### src/rtl/ps2_rx_fifo.sv
`default_nettype none
// +-----------------------------------------------------------------------------+
// | ps2_rx_fifo : filtered PS/2 receiver, E0/F0 prefix decoder and FWFT FIFO    |
// | Revision    : 1.0                                                           |
// +-----------------------------------------------------------------------------+
module ps2_rx_fifo #(
    parameter int FILT_LEN    = 4,
    parameter int TIMEOUT_CYC = 50000,
    parameter int FIFO_DEPTH  = 8,
    parameter int FIFO_AW     = 3
) (
    input  logic               clk,
    input  logic               rst,
    input  logic               ps2k_clk,
    input  logic               ps2k_data,
    output logic [7:0]         code_byte,
    output logic               code_ext,
    output logic               code_brk,
    output logic               code_valid,
    input  logic               code_ready,
    output logic [FIFO_AW:0]   fifo_count,
    output logic               err_parity,
    output logic               err_frame,
    output logic               err_timeout,
    output logic               overflow,
    input  logic               clr_overflow
);
    localparam int FCW = $clog2(FILT_LEN + 1);
    localparam int TCW = $clog2(TIMEOUT_CYC + 1);
    localparam logic [FCW-1:0]   FILT_LAST = FCW'(FILT_LEN - 1);
    localparam logic [TCW-1:0]   TO_LAST   = TCW'(TIMEOUT_CYC - 1);
    localparam logic [FIFO_AW:0] DEPTH_CNT = (FIFO_AW + 1)'(FIFO_DEPTH);

    typedef enum logic [1:0] {S_IDLE, S_DATA, S_PARITY, S_STOP} state_t;

    logic [1:0] clk_sync;
    logic [1:0] data_sync;
    logic [1:0] sync_lvl;
    logic [1:0] filt_lvl;

    always_ff @(posedge clk) begin
        if (rst) begin
            clk_sync  <= 2'b11;
            data_sync <= 2'b11;
        end else begin
            clk_sync  <= {clk_sync[0], ps2k_clk};
            data_sync <= {data_sync[0], ps2k_data};
        end
    end

    assign sync_lvl = {data_sync[1], clk_sync[1]};

    // Bit 0 filters the PS/2 clock, bit 1 the PS/2 data line.
    for (genvar g = 0; g < 2; g++) begin : g_filt
        logic [FCW-1:0] cnt;
        logic           lvl;
        always_ff @(posedge clk) begin
            if (rst) begin
                cnt <= '0;
                lvl <= 1'b1;
            end else if (sync_lvl[g] == lvl) begin
                cnt <= '0;
            end else if (cnt == FILT_LAST) begin
                cnt <= '0;
                lvl <= sync_lvl[g];
            end else begin
                cnt <= cnt + 1'b1;
            end
        end
        assign filt_lvl[g] = lvl;
    end

    logic fclk_q;
    logic strobe;
    logic sdata;

    always_ff @(posedge clk) begin
        if (rst) fclk_q <= 1'b1;
        else     fclk_q <= filt_lvl[0];
    end

    assign strobe = fclk_q & ~filt_lvl[0];
    assign sdata  = filt_lvl[1];

    state_t         state, state_nxt;
    logic [2:0]     bit_cnt;
    logic [7:0]     shreg;
    logic           par_bit;
    logic [TCW-1:0] to_cnt;
    logic           to_hit;
    logic           frame_bad, parity_bad, byte_good;
    logic           byte_vld;

    // to_cnt equals the number of cycles elapsed since the last strobe cycle.
    assign to_hit      = (state != S_IDLE) && !strobe && (to_cnt == TO_LAST);
    assign err_timeout = to_hit;

    always_comb begin
        state_nxt  = state;
        frame_bad  = 1'b0;
        parity_bad = 1'b0;
        byte_good  = 1'b0;
        if (to_hit) begin
            state_nxt = S_IDLE;
        end else if (strobe) begin
            case (state)
                S_IDLE:   if (!sdata) state_nxt = S_DATA;
                S_DATA:   if (bit_cnt == 3'd7) state_nxt = S_PARITY;
                S_PARITY: state_nxt = S_STOP;
                S_STOP: begin
                    state_nxt = S_IDLE;
                    if (!sdata)                    frame_bad  = 1'b1;
                    else if (~^{shreg, par_bit})   parity_bad = 1'b1;
                    else                           byte_good  = 1'b1;
                end
                default:  state_nxt = S_IDLE;
            endcase
        end
    end

    always_ff @(posedge clk) begin
        if (rst) begin
            state      <= S_IDLE;
            bit_cnt    <= '0;
            shreg      <= '0;
            par_bit    <= 1'b0;
            to_cnt     <= '0;
            err_frame  <= 1'b0;
            err_parity <= 1'b0;
            byte_vld   <= 1'b0;
        end else begin
            state      <= state_nxt;
            err_frame  <= frame_bad;
            err_parity <= parity_bad;
            byte_vld   <= byte_good;
            if (strobe)                to_cnt <= TCW'(1);
            else if (state == S_IDLE)  to_cnt <= '0;
            else                       to_cnt <= to_cnt + 1'b1;
            if (strobe) begin
                case (state)
                    S_IDLE:   bit_cnt <= '0;
                    S_DATA: begin
                        shreg   <= {sdata, shreg[7:1]};
                        bit_cnt <= bit_cnt + 1'b1;
                    end
                    S_PARITY: par_bit <= sdata;
                    default:  ;
                endcase
            end
        end
    end

    logic ext_flag, brk_flag;
    logic is_e0, is_f0;
    logic push;

    assign is_e0 = (shreg == 8'hE0);
    assign is_f0 = (shreg == 8'hF0);
    assign push  = byte_vld && !is_e0 && !is_f0;

    always_ff @(posedge clk) begin
        if (rst) begin
            ext_flag <= 1'b0;
            brk_flag <= 1'b0;
        end else if (err_parity || err_frame || err_timeout) begin
            ext_flag <= 1'b0;
            brk_flag <= 1'b0;
        end else if (byte_vld) begin
            if (is_e0) begin
                ext_flag <= 1'b1;
            end else if (is_f0) begin
                brk_flag <= 1'b1;
            end else begin
                ext_flag <= 1'b0;
                brk_flag <= 1'b0;
            end
        end
    end

    logic [9:0]         mem [FIFO_DEPTH];
    logic [FIFO_AW-1:0] wr_ptr, rd_ptr;
    logic [FIFO_AW:0]   count;
    logic               full, pop, wr_en, drop;

    assign full       = (count == DEPTH_CNT);
    assign code_valid = (count != '0);
    assign pop        = code_valid & code_ready;
    // A pop in the same cycle frees the slot, so a push into a full FIFO still lands.
    assign wr_en      = push & (~full | pop);
    assign drop       = push & full & ~pop;

    always_ff @(posedge clk) begin
        if (wr_en) mem[wr_ptr] <= {ext_flag, brk_flag, shreg};
    end

    always_ff @(posedge clk) begin
        if (rst) begin
            wr_ptr   <= '0;
            rd_ptr   <= '0;
            count    <= '0;
            overflow <= 1'b0;
        end else begin
            if (wr_en) wr_ptr <= wr_ptr + 1'b1;
            if (pop)   rd_ptr <= rd_ptr + 1'b1;
            case ({wr_en, pop})
                2'b10:   count <= count + 1'b1;
                2'b01:   count <= count - 1'b1;
                default: count <= count;
            endcase
            if (drop)              overflow <= 1'b1;
            else if (clr_overflow) overflow <= 1'b0;
        end
    end

    assign {code_ext, code_brk, code_byte} = code_valid ? mem[rd_ptr] : 10'h000;
    assign fifo_count = count;

endmodule
`default_nettype wire

### config.mk
export PLATFORM = ihp-sg13g2
export DESIGN_NAME = ps2_rx_fifo
export DESIGN_NICKNAME = d
export VERILOG_FILES = /design/src/rtl/ps2_rx_fifo.sv
export SDC_FILE = /design/constraint.sdc
export NUM_CORES = 1
export LEC_CHECK = 0
export ABC_AREA = 1
export BUFFER_PORTS_ARGS = -buffer_cell sg13g2_buf_2
export CORE_ASPECT_RATIO = 1.2
export CORE_MARGIN = 20
export CORE_UTILIZATION = 65
export CTS_BUF_LIST = sg13g2_buf_2 sg13g2_buf_4 sg13g2_buf_8
export CTS_CLUSTER_DIAMETER = 120
export DETAILED_ROUTE_END_ITERATION = 12
export PLACE_DENSITY = 0.95
export SLEW_MARGIN = 30
export SYNTH_ARGS = -nofsm -noshare
export SYNTH_HDL_FRONTEND = slang
export SYNTH_SLANG_ARGS = --single-unit
### constraint.sdc
create_clock -name clk -period 2.3 [get_ports clk]
set_clock_uncertainty 0.1 [all_clocks]
set_input_delay 0.23 -clock clk [delete_from_list [all_inputs] [get_ports clk]]
set_output_delay 0.23 -clock clk [all_outputs]
set_load 0.005 [all_outputs]
==> results of run 1 <==
worst max-delay path, stage by stage, from the launching register on:
cell and delay, ns:
dfrbpq_1 0.22, inv_1 0.19, buf_2 0.18, buf_1 0.21
a21oi_1 0.12, o21ai_1 0.08, o21ai_1 0.08, o21ai_1 0.13
a21oi_1 0.08, buf_2 0.11
metal layers:
metal | vias to the layer above | global-route usage [%] | share of wire (%)
Metal5 | - | 0 | 0.0044
Metal2 | 2692 | 28.8 | 55
Metal4 | 2 | 1.13 | 8.8
Metal1 | 2906 | - | -
Metal3 | 295 | 13.3 | 36
cell usage in the layout, fill, tap and decap left out, drive strengths merged, types with 2 or more instances in the layout:
| cell type | instances |
|---|---|
| a21oi | 62 |
| a22oi | 11 |
| buf | 129 |
| dfrbpq | 142 |
| dlygate4sd3 | 2 |
| inv | 91 |
| mux2 | 10 |
| nand2 | 101 |
| nand2b | 20 |
| nand3 | 13 |
| nand4 | 3 |
| nor2 | 73 |
| nor2b | 4 |
| nor3 | 32 |
| nor4 | 6 |
| o21ai | 129 |
| tiehi | 142 |
| xnor2 | 11 |
report_power, final:
group | internal (mW) | total (mW) | switching [mW]
logic | 0.183 | 0.590 | 0.407
registers | 3.42 | 3.45 | 0.0341
clock network | 1.58 | 2.39 | 0.817
final timing paths:
check / endpoint / slack, ns / from / cells after the start
min reg2reg: g_filt[1].cnt[0] / 0.17 / g_filt[1].cnt[0] / 1
max: code_byte[4] / 0.26 / flop / 9
max reg2reg: mem[7][8] / 0.30 / shreg[0] / 12
min: bit_cnt[1] / 0.03 / rst / 4
cells in the mapped netlist (all sizes together) (6+ instances only):
| library cell | number |
|---|---|
| xnor2 | 11 |
| buf | 38 |
| nand2 | 101 |
| inv | 77 |
| nand3 | 13 |
| a21oi | 62 |
| nor4 | 6 |
| a22oi | 11 |
| o21ai | 129 |
| mux2 | 10 |
| nand2b | 20 |
| nor3 | 32 |
| nor2 | 73 |
| dfrbpq | 142 |
metrics by stage:
stage	setup WS (ns)	utilization [%]
2_1_floorplan	0.932	-
3_3_place_gp	0.595	75.1
3_5_place_dp	0.447	75.1
4_1_cts	0.277	82.2
5_1_grt	0.0807	82.2
6_report	0.261	82.2
state kept, by name, indices dropped and copies added, names as in the netlist, 3 cells and up, named ones only:
name	flops
mem	80
to_cnt	16
shreg	8
g_filt.cnt	6
fifo_count	4
bit_cnt	3
rd_ptr	3
wr_ptr	3
cell type report:
class                   count  area share, %
clock buffers              49           7.93
inverters                  77           2.88
clock inverters            14          0.523
repair buffers             82           4.56
multi-input cells         479           29.3
tie cells                 142           7.08
flip-flops and latches    142           47.8
timing repair:
item,in CTS,in global routing
setup buffers,0,0
setup endpoints to repair,0,0
hold endpoints to repair,2,0
gates resized for setup,0,0
hold buffers,2,0
kinds of logic after synthesis:
| group | count (synthesis) | synth area share [%] |
|---|---|---|
| AO/OA/AOI/OAI | 202 | 15.5 |
| flip-flops | 142 | 58.3 |
| AND/OR/NAND/NOR | 255 | 17.2 |
| other | 1 | 0.0608 |
| buffers and inverters | 115 | 5.89 |
| XOR/XNOR | 12 | 1.46 |
| multiplexers | 10 | 1.52 |
==> metrics.json, run 1 <==
{
  "layout.area.seq": {"value": 6960, "unit": "um^2"},
  "netlist_instances": {"value": 737},
  "ys_types": {"value": 26},
  "metal3RoutedLength": {"value": 8.37, "unit": "mm"},
  "cts.reportedPaths.clkPinSlew": {"value": 0.03, "unit": "ns"},
  "nWellTaps": {"value": 0},
  "final_area": {"value": 14600, "unit": "um^2"},
  "design.final.nets": {"value": 979},
  "vias": {"value": 5895},
  "syn_area": {"value": 11900, "unit": "um^2"},
  "synth-warning-count": {"value": 1},
  "dp_cells": {"value": 920},
  "timing.hold.ws": {"value": 0.0259, "unit": "ns"},
  "tns": {"value": 0, "unit": "ns"},
  "antenna_violations_before_repair": {"value": 0},
  "insertion_delay": {"value": 0.30, "unit": "ns"},
  "max-cap-violations": {"value": 0},
  "ys_top_cells_by_area": {"value": "dfrbpq_1 58%, o21ai_1 9.8%, nand2_1 6.0%"},
  "vdd.ir_drop.worst": {"value": 7.71, "unit": "mV"},
  "synth_top_cell_area_share": {"value": 58.3, "unit": "%"},
  "route.detailed.vias_per_inst": {"value": 5.98},
  "groute.usage.overall": {"value": 10.4, "unit": "%"},
  "critical_path.startpoint_type": {"value": "flop"},
  "min_period": {"value": 2.04, "unit": "ns"},
  "cts.root.buffer_cell": {"value": "buf_8"},
  "final_routed_drc_violation_total": {"value": 0},
  "maximum_number_of_pins_on_one_net_before_global_route_repair": {"value": 17},
  "finalMaxSlewViolations": {"value": 0},
  "placement.io_buffers": {"value": 24},
  "sinks_on_clock_net": {"value": 142},
  "hold_viol": {"value": 0},
  "drtIter0Drc": {"value": 457},
  "first_global_vias": {"value": 5710},
  "violations": {"value": "fanout limit"},
  "multi_input_comb_area": {"value": 4260, "unit": "um^2"},
  "num_rows": {"value": 38},
  "stdcell_count": {"value": 985},
  "synth_sequential_area_ratio": {"value": 58.3, "unit": "%"},
  "dpl_cell_area": {"value": 13300, "unit": "um^2"},
  "worstPathMaxFanout": {"value": 8},
  "cp.required": {"value": 1.97, "unit": "ns"},
  "timing.setup.critical_path_class": {"value": "reg2out"},
  "wl_metal2": {"value": 12.6, "unit": "mm"},
  "total_leakage_power": {"value": 307, "unit": "nW"},
  "metal4_wirelength": {"value": 2.01, "unit": "mm"},
  "worstMarginPinSlew": {"value": 0.499, "unit": "ns"},
  "cts_htree_levels": {"value": 5},
  "chipWidth": {"value": 164, "unit": "um"},
  "fmaxAchievable": {"value": 490, "unit": "MHz"},
  "floorplan.initialDensity": {"value": 67.3, "unit": "%"},
  "synthesis.area_per_instance": {"value": 16.2, "unit": "um^2"},
  "i_o_pin_count": {"value": 25},
  "fin_crit_sh": {"value": 88.7, "unit": "%"},
  "run_status": {"value": "finished, violations left"},
  "min-delay-path-class": {"value": "in2reg"},
  "worst_setup_path_end_kind": {"value": "primary output"},
  "first_pass_grt_wire_length": {"value": 37.2, "unit": "mm"},
  "route.final.wire_length": {"value": 23.0, "unit": "mm"},
  "first_pass_iters": {"value": 5},
  "fillers": {"value": 588},
  "setup_viol": {"value": 0},
  "design.die.area": {"value": 30800, "unit": "um^2"},
  "area_grow_syn2layout": {"value": 22.1, "unit": "%"},
  "pins_over_their_fanout_limit": {"value": 1},
  "avg_wl_per_cell": {"value": 23.3, "unit": "um"},
  "antenna_left": {"value": 0},
  "cts_tree": {"value": "built"},
  "unrepaired_setup_endpoints_after_global_routing": {"value": "false"},
  "n_antenna_cell": {"value": 0},
  "globalRouteOverflowTotal": {"value": 0},
  "place_hpwl": {"value": 14.6, "unit": "mm"},
  "worstPathArrival": {"value": 1.71, "unit": "ns"},
  "core_region_area": {"value": 17700, "unit": "um^2"},
  "synth-seq-cells": {"value": 142},
  "die-height": {"value": 188, "unit": "um"},
  "clock_tree.buffer_depth": {"value": 3},
  "p_per_area": {"value": 442, "unit": "nW/um^2"},
  "yosysTopAreaCell": {"value": "dfrbpq_1"},
  "gpl.final_weighted_congestion": {"value": 0.473},
  "report.power.total": {"value": 6.43, "unit": "mW"},
  "post_route_cells_drive_above_1_share": {"value": 8.53, "unit": "%"},
  "ys_dominant_reg_cell": {"value": "dfrbpq_1"},
  "cts-buffers-inserted": {"value": 49},
  "timing.slew.headroom": {"value": 80.1, "unit": "%"}
}
No activity file was read; power rests on OpenSTA's default activity.
==> run 2, diff against run 1 <==
Settings changed: PLACE_DENSITY 0.95 to 0.87.
==> run 2 against run 1 <==
Effect of this change: the flow still finishes with violations (fanout limit); clock-buffer cell count unchanged; via count decreased by 2.2%; combinational power decreased by 4.1%; final cell count increased by 0.20%; first-iteration DRC count decreased by 14%; total power decreased by 0.53%; fmax increased by 2.0%.
==> metrics.json, run 2 (same netlist as run 1, synthesis figures left out) <==
{
  "run_status": {"value": "finished, violations left"},
  "violations": {"value": "fanout limit"},
  "first_pass_grt_wire_length": {"value": 34.8, "unit": "mm", "change": "-6.5%"},
  "cts-buffers-inserted": {"value": 49, "change": "unchanged"},
  "metal4_wirelength": {"value": 1.25, "unit": "mm", "change": "-38%"},
  "vdd.ir_drop.worst": {"value": 6.32, "unit": "mV", "change": "-18%"},
  "hold_viol": {"value": 0, "change": "unchanged"},
  "route.detailed.vias_per_inst": {"value": 5.84, "change": "-2.4%"},
  "fmaxAchievable": {"value": 500, "unit": "MHz", "change": "+2.0%"},
  "antenna_violations_before_repair": {"value": 0, "change": "unchanged"},
  "post_route_cells_drive_above_1_share": {"value": 8.21, "unit": "%", "change": "-0.32 points"},
  "area_grow_syn2layout": {"value": 22.3, "unit": "%"},
  "num_rows": {"value": 38, "change": "unchanged"},
  "routing_usage_on_metal3": {"value": 12.6, "unit": "%", "change": "-0.78 points"},
  "max-cap-violations": {"value": 0, "change": "unchanged"},
  "avg_wl_per_cell": {"value": 22.0, "unit": "um", "change": "-5.6%"},
  "min_period": {"value": 2.00, "unit": "ns", "change": "-0.0392 ns"},
  "metal3RoutedLength": {"value": 8.07, "unit": "mm", "change": "-3.6%"},
  "final_critical_path_setup_slack": {"value": 0.300, "unit": "ns", "change": "+0.0392 ns"},
  "wl_metal2": {"value": 12.4, "unit": "mm", "change": "-1.4%"},
  "gpl.final_weighted_congestion": {"value": 0.485, "change": "+2.5%"},
  "worst_setup_path_end_kind": {"value": "flop"},
  "groute.usage.overall": {"value": 9.66, "unit": "%", "change": "-0.72 points"},
  "grt_most_used_layer": {"value": "Metal2"},
  "place_hpwl": {"value": 15.6, "unit": "mm", "change": "+7.3%"},
  "first_global_vias": {"value": 5457, "change": "-4.4%"},
  "cts.reportedPaths.clkPinSlew": {"value": 0.03, "unit": "ns", "change": "about the same"},
  "floorplan.initialDensity": {"value": 67.3, "unit": "%", "change": "unchanged"},
  "largest_register": {"value": "mem"},
  "final_area": {"value": 14600, "unit": "um^2", "change": "+0.12%"},
  "drtIter0Drc": {"value": 393, "change": "-14%"},
  "worstMarginPinSlew": {"value": 0.414, "unit": "ns", "change": "-0.0842 ns"},
  "vias": {"value": 5767, "change": "-2.2%"},
  "cts-resized-gates": {"value": 0, "change": "unchanged"},
  "n_antenna_cell": {"value": 0, "change": "unchanged"},
  "most_frequent_cells_in_the_layout": {"value": "142 x dfrbpq_1, 142 x tiehi, 129 x o21ai_1"},
  "clock_tree.buffer_depth": {"value": 3, "change": "unchanged"},
  "grtUsagemetal2": {"value": 27.3, "unit": "%", "change": "-1.5 points"},
  "fillers": {"value": 628, "change": "+6.8%"},
  "design.final.nets": {"value": 981, "change": "+0.20%"},
  "cts.root.buffer_cell": {"value": "buf_8"},
  "die-height": {"value": 188, "unit": "um", "change": "unchanged"},
  "worstPathMaxFanout": {"value": 8, "change": "unchanged"},
  "first_pass_iters": {"value": 4, "change": "-1"},
  "nWellTaps": {"value": 0, "change": "unchanged"},
  "cts_htree_levels": {"value": 5, "change": "unchanged"},
  "p_per_area": {"value": 439, "unit": "nW/um^2", "change": "-0.66%"},
  "pins_over_their_fanout_limit": {"value": 1, "change": "unchanged"},
  "globalRouteOverflowTotal": {"value": 0, "change": "unchanged"},
  "metal4_usage": {"value": 0.332, "unit": "%", "change": "-0.79 points"},
  "multi_input_comb_area": {"value": 4260, "unit": "um^2", "change": "unchanged"},
  "fin_crit_sh": {"value": 87.0, "unit": "%", "change": "-1.7 points"},
  "antenna_left": {"value": 0, "change": "unchanged"},
  "final_routed_drc_violation_total": {"value": 0, "change": "unchanged"},
  "min-delay-path-class": {"value": "in2reg"},
  "dpl_cell_area": {"value": 13300, "unit": "um^2", "change": "about the same"},
  "route.final.wire_length": {"value": 21.7, "unit": "mm", "change": "-5.4%"},
  "total_leakage_power": {"value": 298, "unit": "nW", "change": "-3.0%"},
  "design.die.area": {"value": 30800, "unit": "um^2", "change": "unchanged"},
  "cts_tree": {"value": "built"},
  "timing.slew.headroom": {"value": 83.5, "unit": "%", "change": "+3.4 points"},
  "i_o_pin_count": {"value": 25, "change": "unchanged"},
  "tns": {"value": 0, "unit": "ns", "change": "unchanged"},
  "placement.setup.worst_slack": {"value": 0.467, "unit": "ns", "change": "+0.0203 ns"},
  "core_region_area": {"value": 17700, "unit": "um^2", "change": "unchanged"},
  "sinks_on_clock_net": {"value": 142, "change": "unchanged"},
  "insertion_delay": {"value": 0.31, "unit": "ns", "change": "about the same"},
  "placement.io_buffers": {"value": 24, "change": "unchanged"},
  "cts_post_setup_buffers_inserted": {"value": 0, "change": "unchanged"},
  "finalMaxSlewViolations": {"value": 0, "change": "unchanged"},
  "chipWidth": {"value": 164, "unit": "um", "change": "unchanged"},
  "layout.area.seq": {"value": 6960, "unit": "um^2", "change": "unchanged"},
  "worstPathArrival": {"value": 2.07, "unit": "ns", "change": "+0.36 ns"},
  "critical_path.startpoint_type": {"value": "flop"},
  "cp.required": {"value": 2.37, "unit": "ns", "change": "+0.40 ns"},
  "unrepaired_setup_endpoints_after_global_routing": {"value": "false"},
  "largest_reg_flops": {"value": 80, "change": "unchanged"},
  "number_of_hold_buffers_added_after_cts": {"value": 3, "change": "+1"},
  "timing.setup.critical_path_class": {"value": "reg2reg"},
  "maximum_number_of_pins_on_one_net_before_global_route_repair": {"value": 17, "change": "unchanged"},
  "largestRegisters": {"value": "mem (80), to_cnt (16), shreg (8)"},
  "setup_viol": {"value": 0, "change": "unchanged"}
}
-- run 2: changes by cell type in the layout (fill, tap and decap cells not counted), sizes merged --
cell	delta
dlygate4sd3	+1
buf	+1
-- run 2: area by class of cell --
cell class              instances  share of cell area (%)
multi-input cells             479                    29.2
repair buffers                 84                    4.68
tie cells                     142                    7.07
clock buffers                  49                    7.92
flip-flops and latches        142                    47.7
clock inverters                14                   0.523
inverters                      77                    2.87
-- run 2: routing by layer --
metal   vias to the layer above  share of wire [%]
Metal4                        2                5.8
Metal3                      247                 37
Metal2                     2615                 57
Metal5                        -              0.023
Metal1                     2903                  -
-- run 2: worst paths after layout --
path              slack, ns                to              from  cells past startpoint
setup reg to reg       0.30         mem[3][1]          shreg[0]                     12
setup / recovery       0.30         mem[3][1]          shreg[0]                     12
hold reg to reg        0.16  g_filt[0].cnt[0]  g_filt[0].cnt[0]                      1
hold / removal         0.03          overflow      clr_overflow                      3
-- run 2: critical path, cell delays in order, from the launching register on --
cell	delay [ns]
dfrbpq_1	0.22
nor2_1	0.06
nand2_1	0.04
o21ai_1	0.09
inv_1	0.10
nand2_1	0.18
nor2_1	0.23
nand2_1	0.13
inv_1	0.09
nand2_1	0.20
buf_2	0.16
buf_1	0.15
o21ai_1	0.12
-- run 2: power by group --
part	internal (mW)	switching, mW
logic	0.184	0.382
clock network	1.57	0.809
registers	3.42	0.0324
total	5.18	1.22
-- run 2: per-stage QoR --
step	hold WS [ns]	power (mW)	instances	util [%]
final	0.0272	6.40	987	82.3
after global placement	0.156	3.99	921	75.1
after floorplan	0.144	3.83	878	-
after detailed placement	0.158	4.02	921	75.1
after CTS	0.00978	6.39	987	82.3
after global routing	0.0196	6.60	987	82.3
==> run 3, diff against run 2 <==
Settings changed: CORE_ASPECT_RATIO 1.2 to 0.7, PLACE_DENSITY 0.87 to 0.88.
==> run 3 against run 2 <==
Effect of this change: the run still ends with fanout limit unresolved; routed wire length is 5.4% higher; critical path depth is 1 lower; non-clock buffer count fell by 6; setup slack got worse by 0.073 ns; fmax down 3.5%; largest power group unchanged; worst hold slack gained 0.0094 ns; highest routed layer unchanged; design area fell by 0.36%; core utilization down 0.36 points.
==> metrics.json, run 3 (same netlist as run 1, synthesis figures left out) <==
{
  "fillers": {"value": 627, "change": "-0.16%"},
  "insertion_delay": {"value": 0.30, "unit": "ns", "change": "about the same"},
  "antenna_left": {"value": 0, "change": "unchanged"},
  "wl_metal2": {"value": 11.9, "unit": "mm", "change": "-3.7%"},
  "cts_post_setup_buffers_inserted": {"value": 0, "change": "unchanged"},
  "globalRouteOverflowTotal": {"value": 0, "change": "unchanged"},
  "chipWidth": {"value": 202, "unit": "um", "change": "+23%"},
  "gpl.final_weighted_congestion": {"value": 0.497, "change": "+2.4%"},
  "sinks_on_clock_net": {"value": 142, "change": "unchanged"},
  "num_rows": {"value": 29, "change": "-24%"},
  "i_o_pin_count": {"value": 25, "change": "unchanged"},
  "seq_power_share": {"value": 53.9, "unit": "%", "change": "about the same"},
  "worstPathMaxFanout": {"value": 8, "change": "unchanged"},
  "total_leakage_power": {"value": 300, "unit": "nW", "change": "+0.88%"},
  "post_route_cells_drive_above_1_share": {"value": 8.26, "unit": "%", "change": "+0.050 points"},
  "final_area": {"value": 14500, "unit": "um^2", "change": "-0.36%"},
  "critical_path.startpoint_type": {"value": "flop"},
  "p_per_area": {"value": 441, "unit": "nW/um^2", "change": "+0.44%"},
  "vdd.ir_drop.worst": {"value": 7.07, "unit": "mV", "change": "+12%"},
  "route.detailed.vias_per_inst": {"value": 5.96, "change": "+1.9%"},
  "number_of_hold_buffers_added_after_cts": {"value": 2, "change": "-1"},
  "floorplan.initialDensity": {"value": 67.3, "unit": "%", "change": "about the same"},
  "largest_reg_flops": {"value": 80, "change": "unchanged"},
  "cp_cell_sequence": {"value": "nor2_1 -> nand2_1 -> o21ai_1 -> inv_1 -> nand2_1 -> nor2_1 -> nand2_1 -> nor2_1 -> buf_1 -> nor2_1 -> a21oi_1"},
  "first_pass_grt_wire_length": {"value": 36.7, "unit": "mm", "change": "+5.4%"},
  "final_routed_drc_violation_total": {"value": 0, "change": "unchanged"},
  "largest_register": {"value": "mem"},
  "power.share.clock": {"value": 37.1, "unit": "%", "change": "-0.2 points"},
  "utilization": {"value": 82.0, "unit": "%", "change": "-0.36 points"},
  "finalMaxSlewViolations": {"value": 0, "change": "unchanged"},
  "fin_crit_sh": {"value": 90.1, "unit": "%", "change": "+3.2 points"},
  "largestRegisters": {"value": "mem (80), to_cnt (16), shreg (8)"},
  "run_status": {"value": "finished, violations left"},
  "report.power.total": {"value": 6.40, "unit": "mW", "change": "about the same"},
  "most_frequent_cells_in_the_layout": {"value": "142 x dfrbpq_1, 142 x tiehi, 129 x o21ai_1"},
  "dpl_cell_area": {"value": 13300, "unit": "um^2", "change": "-0.27%"},
  "pins_over_their_fanout_limit": {"value": 1, "change": "unchanged"},
  "area_grow_syn2layout": {"value": 21.8, "unit": "%"},
  "top_layer": {"value": "Metal5"},
  "min_period": {"value": 2.07, "unit": "ns", "change": "+0.0728 ns"},
  "design.die.area": {"value": 31000, "unit": "um^2", "change": "+0.42%"},
  "groute.usage.overall": {"value": 10.0, "unit": "%", "change": "+0.37 points"},
  "cts-buffers-inserted": {"value": 49, "change": "unchanged"},
  "combinational_group_share_of_total_power": {"value": 9.0, "unit": "%", "change": "+0.2 points"},
  "min-delay-path-class": {"value": "in2reg"},
  "timing.slew.headroom": {"value": 79.6, "unit": "%", "change": "-3.9 points"},
  "vias": {"value": 5842, "change": "+1.3%"},
  "metal3RoutedLength": {"value": 9.53, "unit": "mm", "change": "+18%"},
  "maximum_number_of_pins_on_one_net_before_global_route_repair": {"value": 17, "change": "unchanged"},
  "placement.io_buffers": {"value": 24, "change": "unchanged"},
  "avg_wl_per_cell": {"value": 23.3, "unit": "um", "change": "+6.1%"},
  "n_antenna_cell": {"value": 0, "change": "unchanged"},
  "cts_tree": {"value": "built"},
  "drtIter0Drc": {"value": 354, "change": "-9.9%"},
  "layout.area.seq": {"value": 6960, "unit": "um^2", "change": "unchanged"},
  "unrepaired_setup_endpoints_after_global_routing": {"value": "false"},
  "route.final.wire_length": {"value": 22.9, "unit": "mm", "change": "+5.4%"},
  "cp.required": {"value": 2.37, "unit": "ns", "change": "about the same"},
  "metal4_wirelength": {"value": 1.38, "unit": "mm", "change": "+11%"},
  "tns": {"value": 0, "unit": "ns", "change": "unchanged"},
  "cts-resized-gates": {"value": 0, "change": "unchanged"},
  "place_hpwl": {"value": 16.1, "unit": "mm", "change": "+3.1%"},
  "max-cap-violations": {"value": 0, "change": "unchanged"},
  "critical-path-top-cell-by-count": {"value": "nor2_1"},
  "timing.setup.critical_path_class": {"value": "reg2reg"},
  "worstMarginPinSlew": {"value": 0.512, "unit": "ns", "change": "+0.0973 ns"},
  "fmaxAchievable": {"value": 482, "unit": "MHz", "change": "-3.5%"},
  "cp_slowest_cell": {"value": "nor2_1"},
  "die-height": {"value": 153, "unit": "um", "change": "-19%"},
  "setup_viol": {"value": 0, "change": "unchanged"},
  "clock_tree.buffer_depth": {"value": 3, "change": "unchanged"},
  "first_pass_iters": {"value": 7, "change": "+3"},
  "cts.root.buffer_cell": {"value": "buf_8"},
  "worstPathArrival": {"value": 2.14, "unit": "ns", "change": "+0.07 ns"},
  "first_global_vias": {"value": 5714, "change": "+4.7%"},
  "nWellTaps": {"value": 0, "change": "unchanged"},
  "design.final.nets": {"value": 975, "change": "-0.61%"},
  "violations": {"value": "fanout limit"},
  "cts_htree_levels": {"value": 5, "change": "unchanged"},
  "internal_power": {"value": 5.18, "unit": "mW", "change": "about the same"},
  "swShare": {"value": 19.2, "unit": "%", "change": "+0.071 points"},
  "hold_viol": {"value": 0, "change": "unchanged"},
  "multi_input_comb_area": {"value": 4260, "unit": "um^2", "change": "unchanged"},
  "antenna_violations_before_repair": {"value": 0, "change": "unchanged"},
  "worst_setup_path_end_kind": {"value": "flop"},
  "total_switching_power": {"value": 1.23, "unit": "mW", "change": "+0.45%"},
  "cts.reportedPaths.clkPinSlew": {"value": 0.03, "unit": "ns", "change": "about the same"},
  "core_region_area": {"value": 17700, "unit": "um^2", "change": "about the same"},
  "slowest_delay": {"value": 0.28, "unit": "ns", "change": "+0.05 ns"}
}
## run 3: path summary, 6_finish.rpt
path | startpoint | endpoint | slack [ns] | cells after the start
max reg2reg | shreg[3] | mem[7][6] | 0.23 | 11
min | clr_overflow | overflow | 0.04 | 3
max | shreg[3] | mem[7][6] | 0.23 | 11
min reg2reg | clk_sync[0] | clk_sync[1] | 0.16 | 1
## run 3: layer usage
metal | GRT usage, % | up-vias
Metal5 | 0 | -
Metal4 | 0.490 | 11
Metal3 | 15.1 | 274
Metal2 | 25.9 | 2660
Metal1 | - | 2897
## run 3: worst max-delay path, delay by kind of cell, from the launching register on
kind	cells	cell delay, ns
buf+inv	2	0.40
simple gates	7	1.02
compound gates	2	0.19
flops	1	0.23
## run 3: final cells by class
cell class	instances	area share (%)
Sequential cell	142	47.9
Tie cell	142	7.09
Inverter	77	2.88
Timing Repair Buffer	78	4.33
Clock buffer	49	7.95
Multi-Input combinational cell	479	29.3
Clock inverter	14	0.524
## run 3: stage by stage
stage | std cells | hold slack, ns | setup slack (ns)
finish | 981 | 0.0366 | 0.227
global route | 981 | 0.0191 | 0.127
CTS | 981 | 0.0263 | 0.274
detailed placement | 916 | 0.157 | 0.402
global placement | 916 | 0.155 | 0.570
floorplan | 878 | 0.144 | 0.932
## run 3: power by group through the flow
stage | Sequential, mW | Clock (mW) | Combinational (mW)
after floorplan | 3.47 | 0 | 0.359
after global placement | 3.47 | 0 | 0.528
after detailed placement | 3.48 | 0 | 0.561
after CTS | 3.45 | 2.38 | 0.565
after global routing | 3.45 | 2.50 | 0.638
final | 3.45 | 2.38 | 0.579
